File: config.mk
export PLATFORM = ihp-sg13g2
export DESIGN_NAME = riscv_cache_hit
export DESIGN_NICKNAME = d
export VERILOG_FILES = /design/src/rtl/riscv_cache_hit.sv
export SDC_FILE = /design/constraint.sdc
export NUM_CORES = 1
export LEC_CHECK = 0
export BUFFER_PORTS_ARGS = -buffer_cell sg13g2_buf_2
export CAP_MARGIN = 20
export CORE_AREA = 20 20 240 243
export CTS_BUF_LIST = sg13g2_buf_4
export DETAILED_ROUTE_END_ITERATION = 8
export DIE_AREA = 0 0 260 263
export GPL_ROUTABILITY_DRIVEN = 0
export REMOVE_ABC_BUFFERS = 1
export SETUP_SLACK_MARGIN = 0.3
export SLEW_MARGIN = 20
export SYNTH_ARGS = -nofsm -noshare
export SYNTH_HDL_FRONTEND = slang
export SYNTH_SLANG_ARGS = --single-unit
File: constraint.sdc
create_clock -name clk_i -period 2.5 [get_ports clk_i]
set_input_delay 0.5 -clock clk_i [delete_from_list [all_inputs] [get_ports clk_i]]
set_output_delay 0.5 -clock clk_i [all_outputs]
set_load 0.05 [all_outputs]
File: src/rtl/riscv_cache_hit.sv
// riscv_cache_hit: data-cache hit/miss stage; acks hits, writes hit lines, and runs victim line fills on misses.
module riscv_cache_hit #(
  parameter int XLEN = 32,
  parameter int PLEN = XLEN,
  parameter int SIZE = 64,
  parameter int BLOCK_SIZE = XLEN,
  parameter int WAYS = 2,
  localparam int BLK_OFFS_BITS = $clog2(BLOCK_SIZE),
  localparam int IDX_BITS = $clog2(SIZE*1024/BLOCK_SIZE/WAYS),
  localparam int TAG_BITS = PLEN - IDX_BITS - BLK_OFFS_BITS,
  localparam int LINE = BLOCK_SIZE*8
) (
  input  logic                     clk_i,
  input  logic                     rst_i,
  input  logic                     flush_i,
  input  logic                     req_i,
  input  logic                     wreq_i,
  input  logic [PLEN-1:0]          adr_i,
  input  logic [XLEN/8-1:0]        be_i,
  input  logic [XLEN-1:0]          d_i,
  input  logic                     pagefault_i,
  input  logic [TAG_BITS-1:0]      core_tag_i,
  input  logic [WAYS*TAG_BITS-1:0] tag_i,
  input  logic [WAYS-1:0]          valid_i,
  input  logic [WAYS*LINE-1:0]     line_i,
  output logic                     stall_o,
  output logic                     ack_o,
  output logic                     err_o,
  output logic [XLEN-1:0]          q_o,
  output logic                     mem_we_o,
  output logic [WAYS-1:0]          mem_way_o,
  output logic [XLEN/8-1:0]        mem_be_o,
  output logic [XLEN-1:0]          mem_d_o,
  output logic                     fill_req_o,
  output logic [PLEN-1:0]          fill_adr_o,
  output logic [WAYS-1:0]          fill_way_o,
  input  logic                     fill_ack_i,
  input  logic                     fill_done_i,
  input  logic                     fill_err_i
);
  localparam int WB = $clog2(XLEN/8);
  localparam int CW = WAYS > 1 ? $clog2(WAYS) : 1;
  localparam logic [2:0] ARMED = 3'd0, MISS_REQ = 3'd1, WAIT_FILL = 3'd2, RECHECK = 3'd3, ERR = 3'd4;
  logic [2:0] state;
  logic flushed, inv, armed, take, miss, we, unused;
  logic [CW-1:0] cnt, cnt_nxt, vic;
  logic [WAYS-1:0] hit, hit_way;
  logic [LINE-1:0] hit_line;
  logic [BLK_OFFS_BITS-WB-1:0] widx;
  logic [XLEN-1:0] word;
  // descending scan so the lowest-index hit and lowest-index invalid way win
  always_comb begin
    hit = '0;
    hit_way = '0;
    hit_line = '0;
    vic = cnt;
    inv = 1'b0;
    for (int w = WAYS-1; w >= 0; w--) begin
      hit[w] = req_i & ~pagefault_i & valid_i[w] & (tag_i[w*TAG_BITS +: TAG_BITS] == core_tag_i);
      if (hit[w]) begin
        hit_way = '0;
        hit_way[w] = 1'b1;
        hit_line = line_i[w*LINE +: LINE];
      end
      if (!valid_i[w]) begin
        vic = CW'(w);
        inv = 1'b1;
      end
    end
  end
  assign widx = adr_i[BLK_OFFS_BITS-1:WB];
  assign word = XLEN'(hit_line >> {widx, {$clog2(XLEN){1'b0}}});
  assign cnt_nxt = (cnt == CW'(WAYS-1)) ? '0 : cnt + 1'b1;
  assign armed = state == ARMED;
  assign take = armed & req_i & ~flush_i;
  assign miss = take & ~pagefault_i & ~|hit;
  assign we = take & wreq_i & |hit;
  assign stall_o = ~armed | miss;
  assign mem_we_o = we;
  assign mem_way_o = we ? hit_way : '0;
  assign mem_be_o = we ? be_i : '0;
  assign mem_d_o = we ? d_i : '0;
  assign unused = ^adr_i[WB-1:0];
  always_ff @(posedge clk_i or posedge rst_i)
    if (rst_i) begin
      state <= ARMED;
      flushed <= 1'b0;
      cnt <= '0;
      ack_o <= 1'b0;
      err_o <= 1'b0;
      q_o <= '0;
      fill_req_o <= 1'b0;
      fill_adr_o <= '0;
      fill_way_o <= '0;
    end else begin
      ack_o <= 1'b0;
      err_o <= 1'b0;
      q_o <= '0;
      case (state)
        ARMED: begin
          ack_o <= take & (pagefault_i | |hit);
          err_o <= take & pagefault_i;
          q_o <= (take & ~wreq_i & |hit) ? word : '0;
          if (miss) begin
            state <= MISS_REQ;
            fill_req_o <= 1'b1;
            fill_adr_o <= {adr_i[PLEN-1:BLK_OFFS_BITS], {BLK_OFFS_BITS{1'b0}}};
            fill_way_o <= WAYS'(1) << vic;
            if (!inv) cnt <= cnt_nxt;
          end
        end
        MISS_REQ: begin
          flushed <= flushed | flush_i;
          if (fill_ack_i) begin
            fill_req_o <= 1'b0;
            state <= WAIT_FILL;
          end
        end
        // a flushed request still completes the fill but never acks
        WAIT_FILL: begin
          flushed <= flushed | flush_i;
          if (fill_err_i) begin
            state <= ERR;
            ack_o <= ~(flushed | flush_i);
            err_o <= ~(flushed | flush_i);
          end else if (fill_done_i) state <= RECHECK;
        end
        default: begin
          state <= ARMED;
          flushed <= 1'b0;
        end
      endcase
    end
endmodule

# Word-level counts from Yosys, hierarchy flattened
# Index checks and enable logic that the tools add are counted.
# W data, S select, Z words.
[totals]
reg_bits = 69
word_cells = 78
[classes]
n_reduce_logical = 9
mux = 26
n_shift = 2
n_bitwise = 24
add_sub_neg = 1
n_eq_ne = 7
[ops]
columns = ["operator", "n"]
rows = [
  ["$mux W256", 2],
  ["$shr A256 B8 Y32", 1],
  ["$mux W32", 3],
  ["$eq A17 B17 Y1", 2],
  ["$and A1 B1 Y1", 15],
  ["$mux W3", 4],
  ["$pmux W3 S3", 1],
  ["$reduce_and A3 Y1", 3],
  ["$mux W1", 8],
  ["$pmux W1 S2", 4],
  ["$mux W2", 3],
  ["$not A1 Y1", 6],
  ["$mux W4", 1],
  ["$reduce_or A2 Y1", 2],
  ["$eq A3 B1 Y1 const B", 1],
  ["$eq A3 B2 Y1 const B", 1],
  ["$logic_not A3 Y1", 1],
  ["$ne A3 B3 Y1 const B", 1],
  ["$or A1 B1 Y1", 3],
  ["$ne A2 B1 Y1 const B", 1],
  ["$ne A2 B2 Y1 const B", 1],
  ["$reduce_and A2 Y1", 1],
  ["$reduce_bool A2 Y1", 1],
  ["$shl A1 B1 Y2 const A", 1],
  ["2 further kinds", 2],
]

# Depth between registers and ports, before layout
# Gate-level depths: netlist of run 1.
[depth]
word_depth = 9
mapped_depth = 11

# Least setup slack after synthesis of run 1
# Ideal clock, no wire load.
[synth_path]
path_type = "input -> output"
startpoint = "input port tag_i[4]"
endpoint = "output port mem_way_o[0]"
setup_slack_ps = 171
path_buffers = 4
stages = 9
t_arrival_ps = 1829
cell_sequence = "xor2_1 nor4_2 buf_8 and2_1 buf_4 nand2_1 buf_2 buf_2 nor3_1"
[synth_via]
elab_chain_len = 5
[synth_lines]
columns = ["element", "line", "rtl"]
rows = [
  ["from (decl)", "23", "input logic [WAYS*TAG_BITS-1:0] tag_i,"],
  ["$eq A17 B17 Y1 *", "59", "hit[w] = req_i & ~pagefault_i & valid_i[w] & (tag_i[w*TAG_BITS +: TAG_BITS] == core_tag_i);"],
  ["$and A1 B1 Y1 *", "59", ""],
  ["$reduce_or A2 Y1", "77", "assign we = take & wreq_i & |hit;"],
  ["$and A1 B1 Y1", "77", ""],
  ["$mux W2 *", "80", "assign mem_way_o = we ? hit_way : '0;"],
  ["to (decl)", "31", "output logic [WAYS-1:0] mem_way_o,"],
]
# Every way passes the cells marked *; elsewhere a longest branch is shown, timed or not.

# Worst setup path after layout of run 1
[layout_path]
startpoint = "input port tag_i[14]"
endpoint = "output port mem_d_o[13]"
[layout_via]
elab_chain_len = 5
[layout_lines]
columns = ["element", "line", "rtl"]
rows = [
  ["$eq A17 B17 Y1", "59", ""],
  ["$and A1 B1 Y1", "59", ""],
  ["$reduce_or A2 Y1", "77", ""],
  ["$and A1 B1 Y1", "77", ""],
  ["$mux W32", "82", "assign mem_d_o = we ? d_i : '0;"],
  ["to (decl)", "33", "output logic [XLEN-1:0] mem_d_o,"],
]
# Every way passes these cells.

==> results of run 1 <==
layout make-up:
class,count,area [sq um],area share [%]
repair buffers,986,9720,39.1
tie cells,5,36.3,0.146
inverters,4,21.8,0.0876
flip-flops and latches,69,3380,13.6
clock buffers,17,247,0.993
multi-input cells,803,11400,45.8
clock inverters,11,59.9,0.241
layout by cell type, fill, tap and decap left out, types with 5 or more instances in the layout:
| cell type | count |
|---|---|
| buf_8 | 57 |
| dfrbpq_1 | 69 |
| nor2_1 | 44 |
| o21ai_1 | 158 |
| a22oi_1 | 34 |
| buf_2 | 725 |
| and3_1 | 33 |
| mux4_1 | 65 |
| nand4_1 | 5 |
| buf_1 | 186 |
| nand2b_1 | 6 |
| and2_2 | 13 |
| xnor2_1 | 18 |
| nor4_2 | 34 |
| tielo | 5 |
| nor4_1 | 5 |
| buf_4 | 29 |
| a21oi_1 | 35 |
| nand3_1 | 131 |
| buf_16 | 6 |
| mux2_1 | 156 |
| inv_1 | 15 |
| xor2_1 | 17 |
| and2_1 | 26 |
| nand2_1 | 5 |
| nor2b_1 | 5 |
registers in the layout, indices dropped and copies added (netlist names):
name / flops
fill_req_o: 1
ack_o: 1
flushed: 1
fill_way_o: 2
err_o: 1
q_o: 32
state: 3
fill_adr_o: 27
cnt: 1
path summary, 6_finish.rpt:
path                            depth (start not counted)             end  slack, ps
min in group asynchronous                               2  fill_adr_o[30]        570
worst min-delay path                                    1             cnt        280
worst min register to register                          1             cnt        280
worst max register to register                          7  fill_adr_o[22]        800
max in group asynchronous                               4  fill_adr_o[23]       1380
worst max-delay path                                   10     mem_d_o[13]        130
power by group:
group | internal [uW] | switching (uW) | total (uW)
logic | 869 | 1040 | 1910
clock network | 261 | 292 | 554
registers | 1860 | 99.5 | 1960
logic make-up (layout without fill, tap and decap cells):
kind of cell | after synthesis | in the layout | synth area share [%]
simple gates | 317 | 317 | 21.2
compound gates | 230 | 230 | 13.6
mux | 221 | 221 | 33.3
buf+inv | 134 | 1018 | 7.50
flops | 69 | 69 | 21.2
xor+xnor | 35 | 35 | 3.19
other cells | 1 | 5 | 0.0455
worst max-delay path, stage by stage:
cell     delay, ps
buf_2           60
xor2_1         130
nor4_2         200
and3_1         180
a22oi_1        120
nor3_2         180
buf_8          160
buf_1          100
and2_2         140
buf_8          100
per-layer routing:
metal | share of wire [%] | wire [um] | GRT usage (%) | vias up
Metal2 | 48 | 34800 | 30.4 | 5537
Metal4 | 3.9 | 2850 | 0.562 | 24
Metal3 | 48 | 35100 | 23.0 | 401
Metal5 | 0.46 | 338 | 0.120 | -
Metal1 | - | - | - | 5695
per-stage QoR:
stage / worst slack [ps] / area, sq um
5_1_grt: 67.2 / 24900
2_1_floorplan: -1910 / 14800
3_5_place_dp: 140 / 23200
3_3_place_gp: 175 / 23200
6_report: 131 / 24900
4_1_cts: 238 / 24500
repair_timing:
| action | CTS | global route |
|---|---|---|
| setup endpoints to repair | 37 | 72 |
| gates resized for setup | 88 | 43 |
| hold buffers | 0 | 0 |
| hold endpoints to repair | 0 | 0 |
| setup buffers | 32 | 5 |
| pin swaps | 32 | 38 |
==> summary.txt, run 1 <==
Min-Delay Path Class: reg2reg
Final setup viols: 0
status: finished with violations
Tapcells: 0
GRT overflow: 0
Clock Sinks: 69
dpl cells: 1830
Yosys warning total: 1
CP endpoint kind: output port
share of cells above drive strength 1: 45.7%
register bit total from synthesis: 69
worst rel slew slack: 78.7%
Yosys top cell area share: 21.2%
CTS Buffer Depth: 2
setup TNS: 0 ps
failing checks: max-fanout violations
fin crit share: 94.8%
clock skew: 9.67 ps
power per cell area: 178 nW/um^2
CTS root buf: buf_4
Starting Density: 33.1%
Syn-to-layout area delta: 55.9%
DR vias/cell: 6.15
Synth cell types: 31
vias in the first global route: 12100
Critical Path Source Type: primary input
total iterations of the first detailed-routing run: 4
H-tree lvl count: 4
placed wire-length estimate after detailed placement: 62700 um
die area: 68400 sq um
CTS buffer count: 17
DR iter-0 viols: 869
clock-pin slew on the worst setup and hold paths: 40 ps
All-Layer GR Usage: 13.3%
largest net degree at the start of global routing: 17
Seq/Total Area, Yosys: 21.2%
# rows: 58
Peak VDD IR: 3380 uV
Cell Count, Final, Fillers Out: 1895
reg2reg start: state[0]
worst skew pair latency: 300 ps
Main synth FF type: dfrbpq_1
final hold vios: 0
worst-margin pin slew: 534 ps
total power: 4420 uW
hold path start: cnt
most frequent cell after synthesis: o21ai_1
Total Routed Length: 73100 um
Max Clock Freq: 422 MHz
post-layout util: 51.6%
Final nets: 2528
Core Area: 48200 sq um
initial antenna violation count: 0
max-slew violation count: 0
Worst EP required: 2000 ps
final worst path period need: 2370 ps
Avg Cell Area, Syn: 15.8 sq um
RSZ-0062 raised after global routing: yes
# IOs: 751
Vert. Die Dim: 263 um
number of fill cells in the layout: 2763
Worst EP arrival: 1870 ps
Mapped Cells: 1007
WS Path Type: in2out
Maximum Capacitance Violations: 0
CP Launch Point: tag_i[14]
TritonCTS clock tree: done
post-synth top area cell: dfrbpq_1
Die Width: 260 um
via count: 11700
DRT antenna net count: 0
Commonest cells post-synth: 158 x o21ai_1, 156 x mux2_1, 131 x nand3_1
DRC violation count after routing: 0
synth top area cells: dfrbpq_1 21%, mux2_1 18%, mux4_1 16%
max-fanout violation count: 1
Max FO, Critical Path: 8
Routed WL per cell: 38.6 um
P_leak: 1.66 uW
synthesized area: 15900 sq um
# diodes: 0
PortBufs: 743
first-pass GRT wire length: 99900 um
worst hold slack: 284 ps
No activity file was read; power rests on OpenSTA's default activity.
==> run 2, diff against run 1 <==
--- a/config.mk
+++ b/config.mk
@@ -5,13 +5,16 @@
 export SDC_FILE = /design/constraint.sdc
 export NUM_CORES = 1
 export LEC_CHECK = 0
+export ABC_AREA = 1
 export BUFFER_PORTS_ARGS = -buffer_cell sg13g2_buf_2
 export CAP_MARGIN = 20
-export CORE_AREA = 20 20 240 243
+export CORE_AREA = 20 20 238 241
 export CTS_BUF_LIST = sg13g2_buf_4
 export DETAILED_ROUTE_END_ITERATION = 8
-export DIE_AREA = 0 0 260 263
+export DIE_AREA = 0 0 258 261
 export GPL_ROUTABILITY_DRIVEN = 0
+export PLACE_DENSITY = 0.71
+export RECOVER_POWER = 25
 export REMOVE_ABC_BUFFERS = 1
 export SETUP_SLACK_MARGIN = 0.3
 export SLEW_MARGIN = 20
==> constraint.sdc (replaced) <==
create_clock -name clk_i -period 2 [get_ports clk_i]
set_input_delay 0.4 -clock clk_i [delete_from_list [all_inputs] [get_ports clk_i]]
set_output_delay 0.4 -clock clk_i [all_outputs]
set_load 0.05 [all_outputs]
==> run 2 against run 1 <==
Compared with the run above: clock skew rose by 8.3 ps; synthesized cell count rose by 41%; total power rose by 31%; the flow finishes with violations (max-fanout violations, negative setup slack); wire length rose by 8.7%; cell count rose by 26%; non-clock buffer count rose by 57; first-iteration DRC count rose by 17%; clock power rose by 30%; synthesized area rose by 6.6%; combinational power rose by 36%; setup slack got worse by 190 ps; critical path depth rose by 6.
==> summary.txt, run 2 <==
Syn-to-layout area delta: 62.9% (was 55.9%)
Largest register FFs: 32 (unchanged)
Mapped Cells: 1423 (was 1007)
total iterations of the first detailed-routing run: 5 (was 4)
# diodes: 0 (unchanged)
Setup WS pre-CTS: -102 ps (was 140 ps)
GRT overflow: 0 (unchanged)
post-synth top area cell: mux2_1 (was dfrbpq_1)
Max FO, Critical Path: 8 (unchanged)
fin crit share: 103%
hold_buf cts: 0 (unchanged)
synthesized area: 17000 sq um (was 15900 sq um)
status: finished with violations (unchanged)
first-pass GRT wire length: 108000 um (was 99900 um)
max-slew violation count: 0 (unchanged)
initial antenna violation count: 1 (was 0)
Starting Density: 36.3% (was 33.1%)
max-fanout violation count: 1 (unchanged)
worst rel slew slack: 87.7% (was 78.7%)
H-tree lvl count: 4 (unchanged)
total power: 5780 uW (was 4420 uW)
PortBufs: 743 (unchanged)
clock-pin slew on the worst setup and hold paths: 40 ps (about the same)
P_leak: 1.43 uW (was 1.66 uW)
Main synth FF type: dfrbpq_1 (unchanged)
Largest regs: q_o (32), fill_adr_o (27), state (3) (unchanged)
Synth cell types: 33 (was 31)
reg-to-reg slack, setup: 450 ps (was 800 ps)
worst-margin pin slew: 308 ps (was 534 ps)
CP endpoint kind: output port (unchanged)
setup TNS: -916 ps (was 0 ps)
Avg Cell Area, Syn: 11.9 sq um (was 15.8 sq um)
Commonest cells post-synth: 210 x nand2_1, 188 x mux2_1, 167 x a21oi_1 (was 158 x o21ai_1, 156 x mux2_1, 131 x nand3_1)
synth top area cells: mux2_1 20%, dfrbpq_1 20%, nand2_1 9.0% (was dfrbpq_1 21%, mux2_1 18%, mux4_1 16%)
All-Layer GR Usage: 14.6% (was 13.3%)
Routed WL per cell: 33.3 um (was 38.6 um)
Yosys top cell area share: 20.1% (was 21.2%)
Final nets: 3016 (was 2528)
final hold vios: 0 (unchanged)
failing checks: max-fanout violations, negative setup slack (was max-fanout violations)
dpl cells: 2315 (was 1830)
placed wire-length estimate after detailed placement: 65800 um (was 62700 um)
TritonCTS clock tree: done (unchanged)
final worst path period need: 2060 ps
power per cell area: 209 nW/um^2 (was 178 nW/um^2)
worst hold slack: 282 ps (was 284 ps)
share of cells above drive strength 1: 45.2% (was 45.7%)
register bit total from synthesis: 69 (unchanged)
Tapcells: 0 (unchanged)
Clock Sinks: 69 (unchanged)
WS Path Type: in2out (unchanged)
CTS root buf: buf_4 (unchanged)
Core Area: 46800 sq um (was 48200 sq um)
DRT antenna net count: 0 (unchanged)
Seq/Total Area, Yosys: 19.9% (was 21.2%)
Die Width: 258 um (was 260 um)
DR iter-0 viols: 1019 (was 869)
die area: 67300 sq um (was 68400 sq um)
DR vias/cell: 5.75 (was 6.15)
clock skew: 18.0 ps (was 9.67 ps)
Yosys warning total: 1 (unchanged)
Worst EP required: 1600 ps (was 2000 ps)
Maximum Capacitance Violations: 0 (unchanged)
largest net degree at the start of global routing: 17 (unchanged)
CTS buffer count: 17 (unchanged)
CTS Buffer Depth: 2 (unchanged)
Worst EP arrival: 1660 ps (was 1870 ps)
via count: 13700 (was 11700)
commonest cells after routing, fill and taps aside: 735 x buf_2, 203 x buf_1, 187 x mux2_1 (was 725 x buf_2, 186 x buf_1, 158 x o21ai_1)
Total Routed Length: 79500 um (was 73100 um)
# IOs: 751 (unchanged)
Vert. Die Dim: 261 um (was 263 um)
Final setup viols: 34 (was 0)
RSZ-0062 raised after global routing: yes (unchanged)
# rows: 57 (was 58)
vias in the first global route: 13600 (was 12100)
Min-Delay Path Class: in2reg (was reg2reg)
fin worst setup slack: -62.8 ps (was 131 ps)
Largest Register: q_o (unchanged)
most common cell after layout, fill and taps aside: buf_2 (unchanged)
Peak VDD IR: 5910 uV (was 3380 uV)
DRC violation count after routing: 0 (unchanged)
Critical Path Source Type: primary input (unchanged)
Cell Count, Final, Fillers Out: 2383 (was 1895)
most frequent cell after synthesis: nand2_1 (was o21ai_1)
Max Clock Freq: 485 MHz
worst skew pair latency: 300 ps (about the same)
[run 2: changes by cell type after synthesis, sizes merged, moves of 36 or more]
cell   delta
nor4     -38
inv     +113
nand2   +240
nor2     +96
a21oi   +162
mux4     -65
and2     -36
[run 2: path summary, 6_finish.rpt]
path,cells after the start,startpoint,end
worst max register to register,10,state[2],cnt
max in group asynchronous,4,rst_i,fill_adr_o[16]
worst min-delay path,2,fill_err_i,state[2]
min in group asynchronous,2,rst_i,state[1]
worst min register to register,1,cnt,cnt
worst max-delay path,16,core_tag_i[15],mem_d_o[25]
[run 2: repair_timing]
item,in CTS,in global routing
pin swaps,11,42
setup buffers,13,27
hold endpoints to repair,0,0
endpoints found under the setup margin,40,101
resized for setup,138,183
[run 2: worst max-delay path, cell delays in order]
cell	delay [ps]
buf_2	80
inv_1	40
nand2_1	60
nand2_1	60
nor2_1	60
nand3_1	100
nor2_2	80
nand3_1	130
nand2_2	60
nand2_2	50
nor2b_2	100
inv_4	70
buf_16	90
buf_16	80
nor2b_2	90
buf_8	110
[run 2: kinds of logic after synthesis]
family | count (synthesis) | synth area share, %
AND/OR/NAND/NOR | 575 | 27.7
XOR/XNOR | 23 | 1.96
multiplexers | 188 | 20.1
flip-flops | 69 | 19.9
AO/OA/AOI/OAI | 335 | 18.9
other | 1 | 0.0427
buffers and inverters | 232 | 11.5
[run 2: per-layer routing]
metal	vias up	track usage, %	wire length [um]
Metal3	630	24.5	37100
Metal5	-	0	5
Metal1	6700	-	-
Metal2	6360	33.7	37200
Metal4	6	0.858	5100
[run 2: cell type report]
type	count	area [sq um]
Tie cell	5	36.3
Clock inverter	11	59.9
Inverter	117	675
Fill cell	2616	19200
Sequential cell	69	3380
Multi-Input combinational cell	1121	12200
Clock buffer	17	247
Timing Repair Buffer	1043	11100
[run 2: per-stage QoR]
| step | util, % | cell area (sq um) |
|---|---|---|
| 3_5_place_dp | 52.9 | 24800 |
| 2_1_floorplan | - | 15700 |
| 6_report | 59.1 | 27700 |
| 5_1_grt | 59.1 | 27700 |
| 4_1_cts | 55.7 | 26100 |
| 3_3_place_gp | 52.9 | 24800 |
[run 2: where the power goes]
part	switching (uW)	internal [uW]
Sequential	141	2330
Combinational	1470	1120
Clock	392	327
==> run 3, diff against run 2 <==
--- a/config.mk
+++ b/config.mk
@@ -5,15 +5,14 @@
 export SDC_FILE = /design/constraint.sdc
 export NUM_CORES = 1
 export LEC_CHECK = 0
-export ABC_AREA = 1
 export BUFFER_PORTS_ARGS = -buffer_cell sg13g2_buf_2
 export CAP_MARGIN = 20
-export CORE_AREA = 20 20 238 241
+export CORE_AREA = 20 20 240 243
 export CTS_BUF_LIST = sg13g2_buf_4
 export DETAILED_ROUTE_END_ITERATION = 8
-export DIE_AREA = 0 0 258 261
+export DIE_AREA = 0 0 260 263
 export GPL_ROUTABILITY_DRIVEN = 0
-export PLACE_DENSITY = 0.71
+export PLACE_DENSITY = 0.67
 export RECOVER_POWER = 25
 export REMOVE_ABC_BUFFERS = 1
 export SETUP_SLACK_MARGIN = 0.3
==> run 3 against run 2 <==
Compared with the run above: the run still ends with max-fanout violations, negative setup slack unresolved; sequential cell count unchanged; global-route usage is 0.52 points lower; critical path depth fell by 5; non-clock buffer count shrank 60; cell area fell by 9.3%; first-iteration DRC count shrank 31%; cell count fell by 21%; critical endpoint is now mem_be_o[2]; highest routed layer unchanged.
==> summary.txt, run 3 (synthesized netlist as in run 1, its figures left out) <==
status: finished with violations (unchanged)
failing checks: max-fanout violations, negative setup slack (unchanged)
DR iter-0 viols: 706 (was 1019)
reg-to-reg slack, setup: 500 ps (was 450 ps)
most common cell after layout, fill and taps aside: buf_2 (unchanged)
Vert. Die Dim: 263 um (was 261 um)
vias in the first global route: 12100 (was 13600)
Total Routed Length: 76000 um (was 79500 um)
setup TNS: -1310 ps (was -916 ps)
fin crit share: 103% (about the same)
placed wire-length estimate after detailed placement: 65500 um (was 65800 um)
clock-pin slew on the worst setup and hold paths: 50 ps (was 40 ps)
final worst path period need: 2070 ps (was 2060 ps)
first-pass GRT wire length: 104000 um (was 108000 um)
GRT overflow: 0 (unchanged)
# rows: 58 (was 57)
Core Area: 48200 sq um (was 46800 sq um)
r2r endpoint: fill_adr_o[11] (was cnt)
worst setup path end: mem_be_o[2] (was mem_d_o[25])
Syn-to-layout area delta: 57.5% (was 62.9%)
Tapcells: 0 (unchanged)
DRC violation count after routing: 0 (unchanged)
share of cells above drive strength 1: 48.4% (was 45.2%)
initial antenna violation count: 0 (was 1)
worst hold slack: 292 ps (was 282 ps)
fin worst setup slack: -69.7 ps (was -62.8 ps)
reg2reg start: state[0] (was state[2])
PortBufs: 743 (unchanged)
Largest register FFs: 32 (unchanged)
Peak VDD IR: 5790 uV (was 5910 uV)
max-fanout violation count: 1 (unchanged)
Final setup viols: 27 (was 34)
Worst EP required: 1600 ps (about the same)
Final nets: 2525 (was 3016)
RSZ-0062 raised after global routing: yes (unchanged)
largest net degree at the start of global routing: 17 (unchanged)
clock skew: 17.1 ps (was 18.0 ps)
worst skew pair latency: 300 ps (about the same)
worst-margin pin slew: 336 ps (was 308 ps)
Clock Sinks: 69 (unchanged)
CP Launch Point: core_tag_i[14] (was core_tag_i[15])
final hold vios: 0 (unchanged)
DRT antenna net count: 0 (unchanged)
die area: 68400 sq um (was 67300 sq um)
# IOs: 751 (unchanged)
CTS buffer count: 17 (unchanged)
Largest regs: q_o (32), fill_adr_o (27), state (3) (unchanged)
Max Clock Freq: 483 MHz (was 485 MHz)
H-tree lvl count: 4 (unchanged)
commonest cells after routing, fill and taps aside: 749 x buf_2, 158 x o21ai_1, 156 x mux2_1 (was 735 x buf_2, 203 x buf_1, 187 x mux2_1)
via count: 11800 (was 13700)
worst rel slew slack: 86.6% (was 87.7%)
Largest Register: q_o (unchanged)
Routed WL per cell: 40.2 um (was 33.3 um)
Critical Path Source Type: primary input (unchanged)
CTS Buffer Depth: 2 (unchanged)
Min-Delay Path Class: reg2reg (was in2reg)
power per cell area: 224 nW/um^2 (was 209 nW/um^2)
All-Layer GR Usage: 14.0% (was 14.6%)
Starting Density: 33.1% (was 36.3%)
total iterations of the first detailed-routing run: 4 (was 5)
Maximum Capacitance Violations: 0 (unchanged)
max-slew violation count: 0 (unchanged)
CP endpoint kind: output port (unchanged)
R2R depth: 9 (was 10)
Worst EP arrival: 1670 ps (was 1660 ps)
Die Width: 260 um (was 258 um)
# diodes: 0 (unchanged)
Max FO, Critical Path: 8 (unchanged)
CTS root buf: buf_4 (unchanged)
TritonCTS clock tree: done (unchanged)
WS Path Type: in2out (unchanged)
DR vias/cell: 6.21 (was 5.75)
P_leak: 1.66 uW (was 1.43 uW)
## run 3: cell types whose count changed in the layout (fill, tap and decap cells not counted), sizes merged, moves of 38 or more
cell,change
a21oi,-162
buf,-60
inv,-113
mux4,+65
nand2,-240
nor2,-96
nor4,+38
## run 3: what timing repair did
item / CTS / global route
hold buffers: 0 / 0
setup buffers: 1 / 6
resized for setup: 104 / 32
setup endpoints to repair: 67 / 89
pin swaps: 41 / 9
## run 3: how the worst min path moves through the flow
stage / start / end / cells past startpoint
3_3_place_gp: cnt / cnt / 1
3_5_place_dp: cnt / cnt / 1
6_report: cnt / cnt / 1
5_1_grt: adr_i[16] / fill_adr_o[16] / 2
4_1_cts: fill_err_i / state[2] / 3
2_1_floorplan: cnt / cnt / 1
## run 3: area by class of cell
| class | count | area [sq um] |
|---|---|---|
| fill | 2711 | 23100 |
| multi-input combinational | 803 | 11400 |
| timing repair buffer | 983 | 9930 |
| sequential | 69 | 3380 |
| clock buffer | 17 | 247 |
| clock inverter | 11 | 59.9 |
| tie | 5 | 36.3 |
| inverter | 4 | 21.8 |
## run 3: per-stage QoR
| step | instances | cell area (sq um) | setup slack [ps] | util [%] | total power [uW] |
|---|---|---|---|---|---|
| 2_1_floorplan | 881 | 14800 | -2210 | - | 3730 |
| 3_3_place_gp | 1857 | 23800 | -96.1 | 49.4 | 4800 |
| 3_5_place_dp | 1857 | 23800 | -124 | 49.4 | 4830 |
| 4_1_cts | 1886 | 24900 | -29.5 | 51.7 | 5600 |
| 5_1_grt | 1892 | 25100 | -149 | 52.1 | 5860 |
| 6_report | 1892 | 25100 | -69.7 | 52.1 | 5610 |
## run 3: worst max-delay path: stages
cell and delay, ps:
buf_16 60, xnor2_1 140, nand4_1 200, nor3_2 130
a22oi_1 140, nor3_2 120, buf_8 120, buf_16 80
buf_16 70, and2_1 110, buf_8 100
## run 3: power breakdown
part	total, uW	switching, uW	internal (uW)
logic	2450	1320	1130
registers	2440	120	2320
clock network	727	399	327
## run 3: per-layer routing
layer / vias to the layer above / GRT usage [%] / wire length (um)
Metal2: 5625 / 32.5 / 36700
Metal3: 436 / 23.9 / 36200
Metal1: 5687 / - / -
Metal5: - / 0 / 65
Metal4: 4 / 0.645 / 3080
